## src/rtl/multicycle_datapath.sv

```systemverilog
// Multicycle MIPS-subset datapath: FETCH/DECODE/EXEC/MEM/WB controller sharing one memory port.
// Memory-side and status outputs are registered, computed from the next state each cycle.
module multicycle_datapath #(
  parameter int unsigned       ADDR_W   = 32,
  parameter logic [ADDR_W-1:0] RESET_PC = '0,
  parameter int unsigned       PC_STEP  = 4
) (
  input  logic              clk,
  input  logic              reset,
  output logic [ADDR_W-1:0] memory_addr,
  output logic              memory_rden,
  output logic              memory_wren,
  input  logic [31:0]       memory_read_val,
  output logic [31:0]       memory_write_val,
  input  logic              memory_response,
  output logic [5:0]        OpCode,
  output logic [2:0]        state,
  output logic              halted,
  output logic              retired
);

  localparam logic [5:0] OP_RTYPE = 6'h00;
  localparam logic [5:0] OP_J     = 6'h02;
  localparam logic [5:0] OP_BEQ   = 6'h04;
  localparam logic [5:0] OP_ADDI  = 6'h08;
  localparam logic [5:0] OP_LW    = 6'h23;
  localparam logic [5:0] OP_SW    = 6'h2B;
  localparam logic [5:0] OP_HALT  = 6'h3F;
  localparam logic [5:0] FN_ADD   = 6'h20;
  localparam logic [5:0] FN_SUB   = 6'h22;
  localparam logic [5:0] FN_AND   = 6'h24;
  localparam logic [5:0] FN_OR    = 6'h25;
  localparam logic [5:0] FN_SLT   = 6'h2A;

  typedef enum logic [2:0] {
    ST_FETCH  = 3'd0,
    ST_DECODE = 3'd1,
    ST_EXEC   = 3'd2,
    ST_MEM    = 3'd3,
    ST_WB     = 3'd4,
    ST_HALT   = 3'd5
  } state_t;

  state_t            state_q, state_d;
  logic [ADDR_W-1:0] pc_q, pc_d;
  logic [31:0]       ir_q, ir_d, a_q, a_d, b_q, b_d, imm_q, imm_d;
  logic [31:0]       alu_q, alu_d, mdr_q, mdr_d;
  logic [31:0]       regs [32];
  logic              rf_we;
  logic [4:0]        rf_wa;
  logic [31:0]       rf_wd;
  logic              rden_d, wren_d, halted_d, retired_d;
  logic [ADDR_W-1:0] addr_d;
  logic [31:0]       wval_d;
  logic [5:0]        op, funct;
  logic [4:0]        rs, rt, rd;
  logic              req_done, supported;
  logic [31:0]       br_off, j_tgt;

  assign op     = ir_q[31:26];
  assign rs     = ir_q[25:21];
  assign rt     = ir_q[20:16];
  assign rd     = ir_q[15:11];
  assign funct  = ir_q[5:0];
  assign br_off = imm_q * 32'(PC_STEP);
  assign j_tgt  = {6'd0, ir_q[25:0]} * 32'(PC_STEP);
  // A response only counts while one of our own requests is on the bus.
  assign req_done = memory_response && (memory_rden || memory_wren);

  assign OpCode = ir_q[31:26];
  assign state  = state_q;

  always_comb begin
    case (op)
      OP_RTYPE: supported = funct inside {FN_ADD, FN_SUB, FN_AND, FN_OR, FN_SLT};
      OP_J, OP_BEQ, OP_ADDI, OP_LW, OP_SW, OP_HALT: supported = 1'b1;
      default:  supported = 1'b0;
    endcase
  end

  // Next-state, datapath register updates and registered-output next values.
  always_comb begin
    state_d   = state_q;
    pc_d      = pc_q;
    ir_d      = ir_q;
    a_d       = a_q;
    b_d       = b_q;
    imm_d     = imm_q;
    alu_d     = alu_q;
    mdr_d     = mdr_q;
    rf_we     = 1'b0;
    rf_wa     = '0;
    rf_wd     = '0;
    retired_d = 1'b0;
    case (state_q)
      ST_FETCH: begin
        if (req_done) begin
          ir_d    = memory_read_val;
          pc_d    = pc_q + ADDR_W'(PC_STEP);
          state_d = ST_DECODE;
        end
      end
      ST_DECODE: begin
        a_d     = (rs == 5'd0) ? '0 : regs[rs];
        b_d     = (rt == 5'd0) ? '0 : regs[rt];
        imm_d   = {{16{ir_q[15]}}, ir_q[15:0]};
        state_d = supported ? ST_EXEC : ST_HALT;
      end
      ST_EXEC: begin
        case (op)
          OP_RTYPE: begin
            case (funct)
              FN_ADD:  alu_d = a_q + b_q;
              FN_SUB:  alu_d = a_q - b_q;
              FN_AND:  alu_d = a_q & b_q;
              FN_OR:   alu_d = a_q | b_q;
              default: alu_d = ($signed(a_q) < $signed(b_q)) ? 32'd1 : 32'd0;
            endcase
            state_d = ST_WB;
          end
          OP_ADDI: begin
            alu_d   = a_q + imm_q;
            state_d = ST_WB;
          end
          OP_LW, OP_SW: begin
            alu_d   = a_q + imm_q;
            state_d = ST_MEM;
          end
          OP_BEQ: begin
            if (a_q == b_q) pc_d = pc_q + ADDR_W'(br_off);
            retired_d = 1'b1;
            state_d   = ST_FETCH;
          end
          OP_J: begin
            pc_d      = ADDR_W'(j_tgt);
            retired_d = 1'b1;
            state_d   = ST_FETCH;
          end
          default: begin
            retired_d = 1'b1;
            state_d   = ST_HALT;
          end
        endcase
      end
      ST_MEM: begin
        if (req_done) begin
          if (op == OP_LW) begin
            mdr_d   = memory_read_val;
            state_d = ST_WB;
          end else begin
            retired_d = 1'b1;
            state_d   = ST_FETCH;
          end
        end
      end
      ST_WB: begin
        rf_we     = 1'b1;
        rf_wa     = (op == OP_RTYPE) ? rd : rt;
        rf_wd     = (op == OP_LW) ? mdr_q : alu_q;
        retired_d = 1'b1;
        state_d   = ST_FETCH;
      end
      ST_HALT: state_d = ST_HALT;
      default: state_d = ST_HALT;
    endcase

    rden_d   = (state_d == ST_FETCH) || ((state_d == ST_MEM) && (op == OP_LW));
    wren_d   = (state_d == ST_MEM) && (op == OP_SW);
    halted_d = (state_d == ST_HALT);
    addr_d   = '0;
    if (state_d == ST_FETCH)           addr_d = pc_d;
    else if (rden_d || wren_d)         addr_d = alu_d[ADDR_W-1:0];
    wval_d   = wren_d ? b_d : '0;
  end

  always_ff @(posedge clk or negedge reset) begin
    if (!reset) begin
      state_q          <= ST_FETCH;
      pc_q             <= RESET_PC;
      ir_q             <= '0;
      a_q              <= '0;
      b_q              <= '0;
      imm_q            <= '0;
      alu_q            <= '0;
      mdr_q            <= '0;
      memory_rden      <= 1'b0;
      memory_wren      <= 1'b0;
      memory_addr      <= '0;
      memory_write_val <= '0;
      halted           <= 1'b0;
      retired          <= 1'b0;
    end else begin
      state_q          <= state_d;
      pc_q             <= pc_d;
      ir_q             <= ir_d;
      a_q              <= a_d;
      b_q              <= b_d;
      imm_q            <= imm_d;
      alu_q            <= alu_d;
      mdr_q            <= mdr_d;
      memory_rden      <= rden_d;
      memory_wren      <= wren_d;
      memory_addr      <= addr_d;
      memory_write_val <= wval_d;
      halted           <= halted_d;
      retired          <= retired_d;
    end
  end

  // Register file; R0 is never written so it always reads zero.
  always_ff @(posedge clk or negedge reset) begin
    if (!reset) begin
      for (int i = 0; i < 32; i++) regs[i] <= '0;
    end else if (rf_we && (rf_wa != 5'd0)) begin
      regs[rf_wa] <= rf_wd;
    end
  end

endmodule

```

## config.mk

```make
export PLATFORM = asap7
export DESIGN_NAME = multicycle_datapath
export DESIGN_NICKNAME = d
export VERILOG_FILES = /design/src/rtl/multicycle_datapath.sv
export SDC_FILE = /design/constraint.sdc
export NUM_CORES = 2
export LEC_CHECK = 0
export BUFFER_PORTS_ARGS = -buffer_cell BUFx2_ASAP7_75t_R
export CORE_AREA = 1 1 55.7 66.8
export CORNER = BC
export DETAILED_ROUTE_END_ITERATION = 7
export DIE_AREA = 0 0 56.7 67.8
export HOLD_SLACK_MARGIN = 8.0
export PLACE_DENSITY_LB_ADDON = 0.12
export SLEW_MARGIN = 10
export SYNTH_ARGS = -nofsm -noshare
export SYNTH_HDL_FRONTEND = slang
export SYNTH_SLANG_ARGS = --single-unit
```

## constraint.sdc

```tcl
# times in ps, capacitances in fF
create_clock -name clk -period 1230 [get_ports clk]
set_input_delay 123 -clock clk [delete_from_list [all_inputs] [get_ports clk]]
set_output_delay 123 -clock clk [all_outputs]
set_load 2 [all_outputs]
```

Yosys cells after proc, flatten, opt, wreduce, memory -nomap -nowiden

Index checks and enable logic that the tools add are counted.
Widths: inputs -> output; s select.

Bits in registers: 1,303
Output and inout bits: 77
Input port bits: 35

Multiplexer cells: 39
Add/subtract/negate cells: 5
Reductions and logical operators: 23
Order comparisons: 5
Bitwise operators: 5
Equal/unequal tests: 18

Operators by type and width:

| kind                  | count |
|---|---|
| $bwmux 1024           | 1 |
| $mux 32               | 16 |
| $bmux 32 s5           | 2 |
| $pmux 32 s2           | 3 |
| $demux 32 s5          | 1 |
| $pmux 32 s4           | 1 |
| $add 32x32->32        | 3 |
| $eq 6x6->1 const B    | 8 |
| $add 32x3->32 const B | 1 |
| $and 32x32->32        | 1 |
| $eq 32x32->1          | 1 |
| $lt 32x32->1          | 1 |
| $or 32x32->32         | 1 |
| $sub 32x32->32        | 1 |
| $ge 6x6->1 const B    | 3 |
| $not 5->6             | 3 |
| $pmux 3 s5            | 1 |
| $mux 3                | 4 |
| $logic_not 5->1       | 2 |
| $mux 5                | 2 |
| $reduce_bool 5->1     | 2 |
| $eq 3x2->1 const B    | 3 |
| $pmux 3 s3            | 1 |
| $eq 3x3->1 const B    | 2 |
| other kinds (18)      | 31 |

Depth between registers and ports, before layout

Depth after elaboration: 11
Gate-level depth with buffers: 17
Gate-level depth less buffers: 15

Worst setup path after synthesis

Ideal clock, no wire load.

Path kind: flip-flop to flip-flop
From: register a_q[6]
To: register memory_addr[31]
Setup time: 14.7 ps
Arrival time: 389.0 ps
Path slack: 826.3 ps
Data required time: 1,215.3 ps
Period minus slack after synthesis: 403.7 ps
Stages on the path, launching flop included: 18
Cells stage by stage: DFFASRHQNx1 > BUFx2 > XNOR2x2 > BUFx2 > AND2x2 > AO32x1 > OA211x2 > OA21x2 > AO21x1 > AO21x1 > MAJx2 > MAJx2 > FAx1 > OA222x2 > INVx1 > AO221x1 > OA22x2 > AO22x2

Cells in the longest elaborated chain, start to end: 6
Elaborated cells between the ends (all ways): 12
Classes of those cells: add/sub: 3; eq/ne: 1; mux: 8

Ends and longest elaborated chain:

| item                                                    | line     | RTL |
|---|---|---|
| from (decl)                                             | 46       | `logic [31:0] ir_q, ir_d, a_q, a_d, b_q, b_d, imm_q, imm_d;` |
| from (signal assigned)                                  | 181      | `a_q <= '0;` |
| from (signal assigned)                                  | 196      | `a_q <= a_d;` |
| $sub 32x32->32 / $add 32x32->32 (equally long branches) | 114, 113 |  |
| $pmux 32 s4                                             | 112      | `case (funct)` |
| $pmux 32 s2 (*)                                         | 110      | `case (op)` |
| $mux 32 (*)                                             | 95       | `case (state_q)` |
| via alu_d[31]                                           | 47       | `logic [31:0] alu_q, alu_d, mdr_q, mdr_d;` |
| $mux 32 (*)                                             | 172      | `else if (rden_d \|\| wren_d) addr_d = alu_d[ADDR_W-1:0];` |
| $mux 32 (*)                                             | 171      | `if (state_d == ST_FETCH) addr_d = pc_d;` |
| via addr_d[31]                                          | 53       | `logic [ADDR_W-1:0] addr_d;` |
| to (signal assigned)                                    | 203      | `memory_addr <= addr_d;` |
| to (decl)                                               | 10       | `output logic [ADDR_W-1:0] memory_addr,` |

Mark *: on every way through the listed nets, which the timed path passes. The rest lies on a longest branch.
A chain may end at the register's enable or synchronous reset.

Worst setup path after layout

From: register ir_q[17]
To: register memory_write_val[19]

Cells in the longest elaborated chain, start to end: 7
Elaborated cells between the ends (all ways): 8
Classes of those cells: mux: 6; bitwise: 1; reduce/logical: 1

Ends and longest elaborated chain:

| item                                       | line | RTL |
|---|---|---|
| from (decl)                                | 46   |  |
| from (signal assigned)                     | 195  | `ir_q <= ir_d;` |
| $not 5->6 (implied by the code)            | 105  | `b_d = (rt == 5'd0) ? '0 : regs[rt];` |
| $bmux 32 s5                                | 105  |  |
| $mux 32 (implied by the code) (2 in a row) | 105  |  |
| $mux 32 (*)                                | 105  |  |
| $mux 32 (*)                                | 95   |  |
| $mux 32 (*)                                | 173  | `wval_d = wren_d ? b_d : '0;` |
| via wval_d[19]                             | 54   | `logic [31:0] wval_d;` |
| to (signal assigned)                       | 204  | `memory_write_val <= wval_d;` |
| to (decl)                                  | 14   | `output logic [31:0] memory_write_val,` |

Mark *: on every way through the listed nets, which the timed path passes. The rest lies on a longest branch. The select of a mux whose other input is x is not followed.

==> results by group <==
Worst setup path
  • Largest delay share family, worst path: buffers and inverters
  • Worst flop-to-flop path endpoint: memory_write_val[19]
  • Crit-path cells: BUFx3, BUFx6f, BUFx3, BUFx3, OA211x2, OR3x1, AND3x1, OR4x1, AO32x1, AND2x2
  • Worst R2R Start: ir_q[17]
  • CP startpoint kind: flop
  • Max stage delay cell, worst path: BUFx3
  • R2r setup slk: between 600 and 700 ps
  • Critical Path End Type: flop
  • Crit path arrival time: 641 ps
  • WS Path Type: flop to flop
  • Crit path largest cell delay: 75 ps
  • Reg2reg path depth: 10
  • Crit path required time: 1306 ps
  • Most frequent CP cell: BUFx3
  • Critical path buffers and inverters: 4
  • Critical path fanouts, max: 100

STA
  • FMAX: 1770 MHz
  • Final-report hold violation count: 0
  • Slew HR: -3.80%
  • Hold Slack: 36.5 ps
  • RSZ-0062 raised after global routing: no
  • Final Worst Setup Slack: 666 ps
  • Clk_skew: approximately 15 ps
  • Fin crit share: 45.9%
  • Worst slew pin tran: approximately 330 ps
  • Final setup TNS: 0 ps
  • Final setup fails: 0
  • Min Tclk post-route: 564 ps
  • Slew Viols, Final: 19

Floorplan
  • Die Y: 67.8 µm
  • Starting density of the core: about a third
  • Die area: 3840 µm²
  • Top-Level Pins: 112
  • FP Rows: 243
  • Core box area: ~3600 µm²
  • Die X: 56.7 µm

Clock tree
  • CTS max path bufs: 3
  • H-Tree Level Count: 3
  • Post-cts repair resize count: 0
  • Setup bufs post-CTS: 0
  • CTS Sinks: 1,271
  • Clock transition at path regs: 17 ps
  • Root Buffer Master: BUFx16f
  • CTS buffer count: 73
  • Worst skew pair latency: 94 ps
  • Hold buffer count at cts: 0
  • CTS tree: done

Synth
  • Asr flop ratio synth: 100%
  • Yosys cell types: 50
  • Warnings from Yosys: 1
  • Most frequent cell after synthesis: AO21x1
  • Mapped Area: 1250 µm²
  • Syn Area/Cell: 0.129 µm²
  • Synth area leader: DFFASRHQNx1
  • Cells taking the most area after synthesis: DFFASRHQNx1, AO21x1, OA211x2, NOR2x1, BUFx2
  • Post-Synthesis Cells: 9,730
  • Seq/Total Area, Yosys: 38.5%
  • Flop and latch count out of synthesis: 1,271
  • Prevailing post-synth register cell: DFFASRHQNx1
  • Post-synth top cells: AO21x1, DFFASRHQNx1, NOR2x1, BUFx2, OA211x2
  • Synth top area share: 38.5%

Global route
  • Global-route wire length before repair: approximately 61,000 µm
  • Largest net degree at the start of global routing: 113
  • Global-route usage over all layers: 13.4%
  • GR Overflow Total: 0
  • Vias in the first global route: 82,500

Final layout
  • NumNets Final: 10,400
  • Diode count: 0
  • Share of post-route cells with drive strength above 1: 23.4%
  • Area Overhead vs Synth: 5.61%
  • Final instance area: 1320 µm²

Pwr
  • Leakage: 723 nW
  • PwrDens: 6060 nW/µm²
  • Peak supply drop: 0.00264 V

Placement
  • Dpl cell area: approximately 1300 µm²
  • Routability Congestion: 0.597
  • Place WS: between 700 and 800 ps
  • IO buf count: 111
  • Hpwl dp: 27,300 µm

Drt
  • Overall routed net length: 44,800 µm
  • Drt pass-1 iters: 5
  • Vias per cell: 9.01
  • Vias: 100,000
  • Antenna-violating nets left: 0
  • Residual DRC: 0
  • Starting DRT DRC Count: 2,793
  • Post-DR wirelength/cell: 4.03 µm

Flow run
  • Maximum capacitance violations: 0

Worst hold path
  • Hold WC Path Type: input pin to async pin

Run status
  • Failing checks: max-slew violations
  • Outcome: finished with violations
registers in the layout, indices dropped and copies added, names as in the netlist, 3 cells and up:
name	count
imm_q	16
regs	992
memory_addr	32
state	3
alu_q	32
pc_q	32
mdr_q	32
b_q	32
ir_q	32
a_q	32
memory_write_val	32
final cells by class:
cell class	count	area, µm²
tap	731	21.3
timing repair buffer	245	23.8
fill	17500	2260
sequential	1271	482
multi-input combinational	6733	665
clock inverter	24	3.41
inverter	743	32.7
clock buffer	105	37.6
tie	1271	55.6
routing by layer:
metal | global-route usage (%) | wire length (µm)
M3 | 29.4 | 23100
M2 | 30.7 | 16400
M7 | 0 | 0
M4 | 2.81 | 4270
M5 | 2.15 | 1060
M6 | 0 | 0
how the worst max path moves through the flow:
stage	from	to	slack [ps]	cells after the start
after floorplan	a_q[6]	memory_addr[31]	826	17
after global placement	ir_q[27]	regs[219]	722	10
after detailed placement	ir_q[27]	regs[221]	719	10
after CTS	ir_q[27]	regs[220]	706	10
after global routing	ir_q[17]	memory_write_val[19]	671	10
final	ir_q[17]	memory_write_val[19]	666	10
where the power goes:
group	leakage (nW)	internal (mW)	total, mW	switching [mW]
logic	554	2.33	4.95	2.62
clock network	40.4	0.926	1.55	0.623
registers	129	1.18	1.51	0.331
total	723	4.43	8.01	3.57
logic make-up (layout without fill, tap and decap cells):
kind of cell,after synthesis,after routing,synth area share [%]
compound gates,3268,3268,27.1
buf+inv,1725,1117,8.35
other cells,1,1271,0.00350
simple gates,3187,3187,22.6
xor+xnor,188,188,2.41
fa+ha+maj,90,90,0.973
flops,1271,1271,38.5
through the flow:
step,power (mW),utilization (%),instances
2_1_floorplan,5.53,-,11000
3_3_place_gp,6.35,35.6,11000
3_5_place_dp,6.36,35.6,11000
4_1_cts,7.90,36.8,11100
5_1_grt,8.19,36.9,11100
6_report,8.01,36.9,11100
placed cells by master, fill, tap and decap left out, types with 21 or more instances in the layout:
cell type	netlist	routed
AO32x1	72	72
OR4x1	75	75
AO21x1	1671	1670
OR2x2	154	154
AND3x1	144	139
NOR2x1	1106	1106
AND4x1	56	56
AOI21x1	71	71
INVx1	743	735
BUFx6f	1	35
MAJx2	85	85
AND2x2	456	456
OR3x1	370	369
BUFx24	0	75
OAI21x1	98	98
BUFx3	3	91
NAND2x1	774	772
OA22x2	21	21
AO22x1	36	36
AO221x1	45	45
XNOR2x2	128	128
OAI22x1	96	96
DFFASRHQNx1	1271	1271
OA21x2	162	162
OA211x2	932	932
XOR2x2	60	60
BUFx2	972	120
TIEHIx1	1	1271
(Power assumes the default switching activity.)
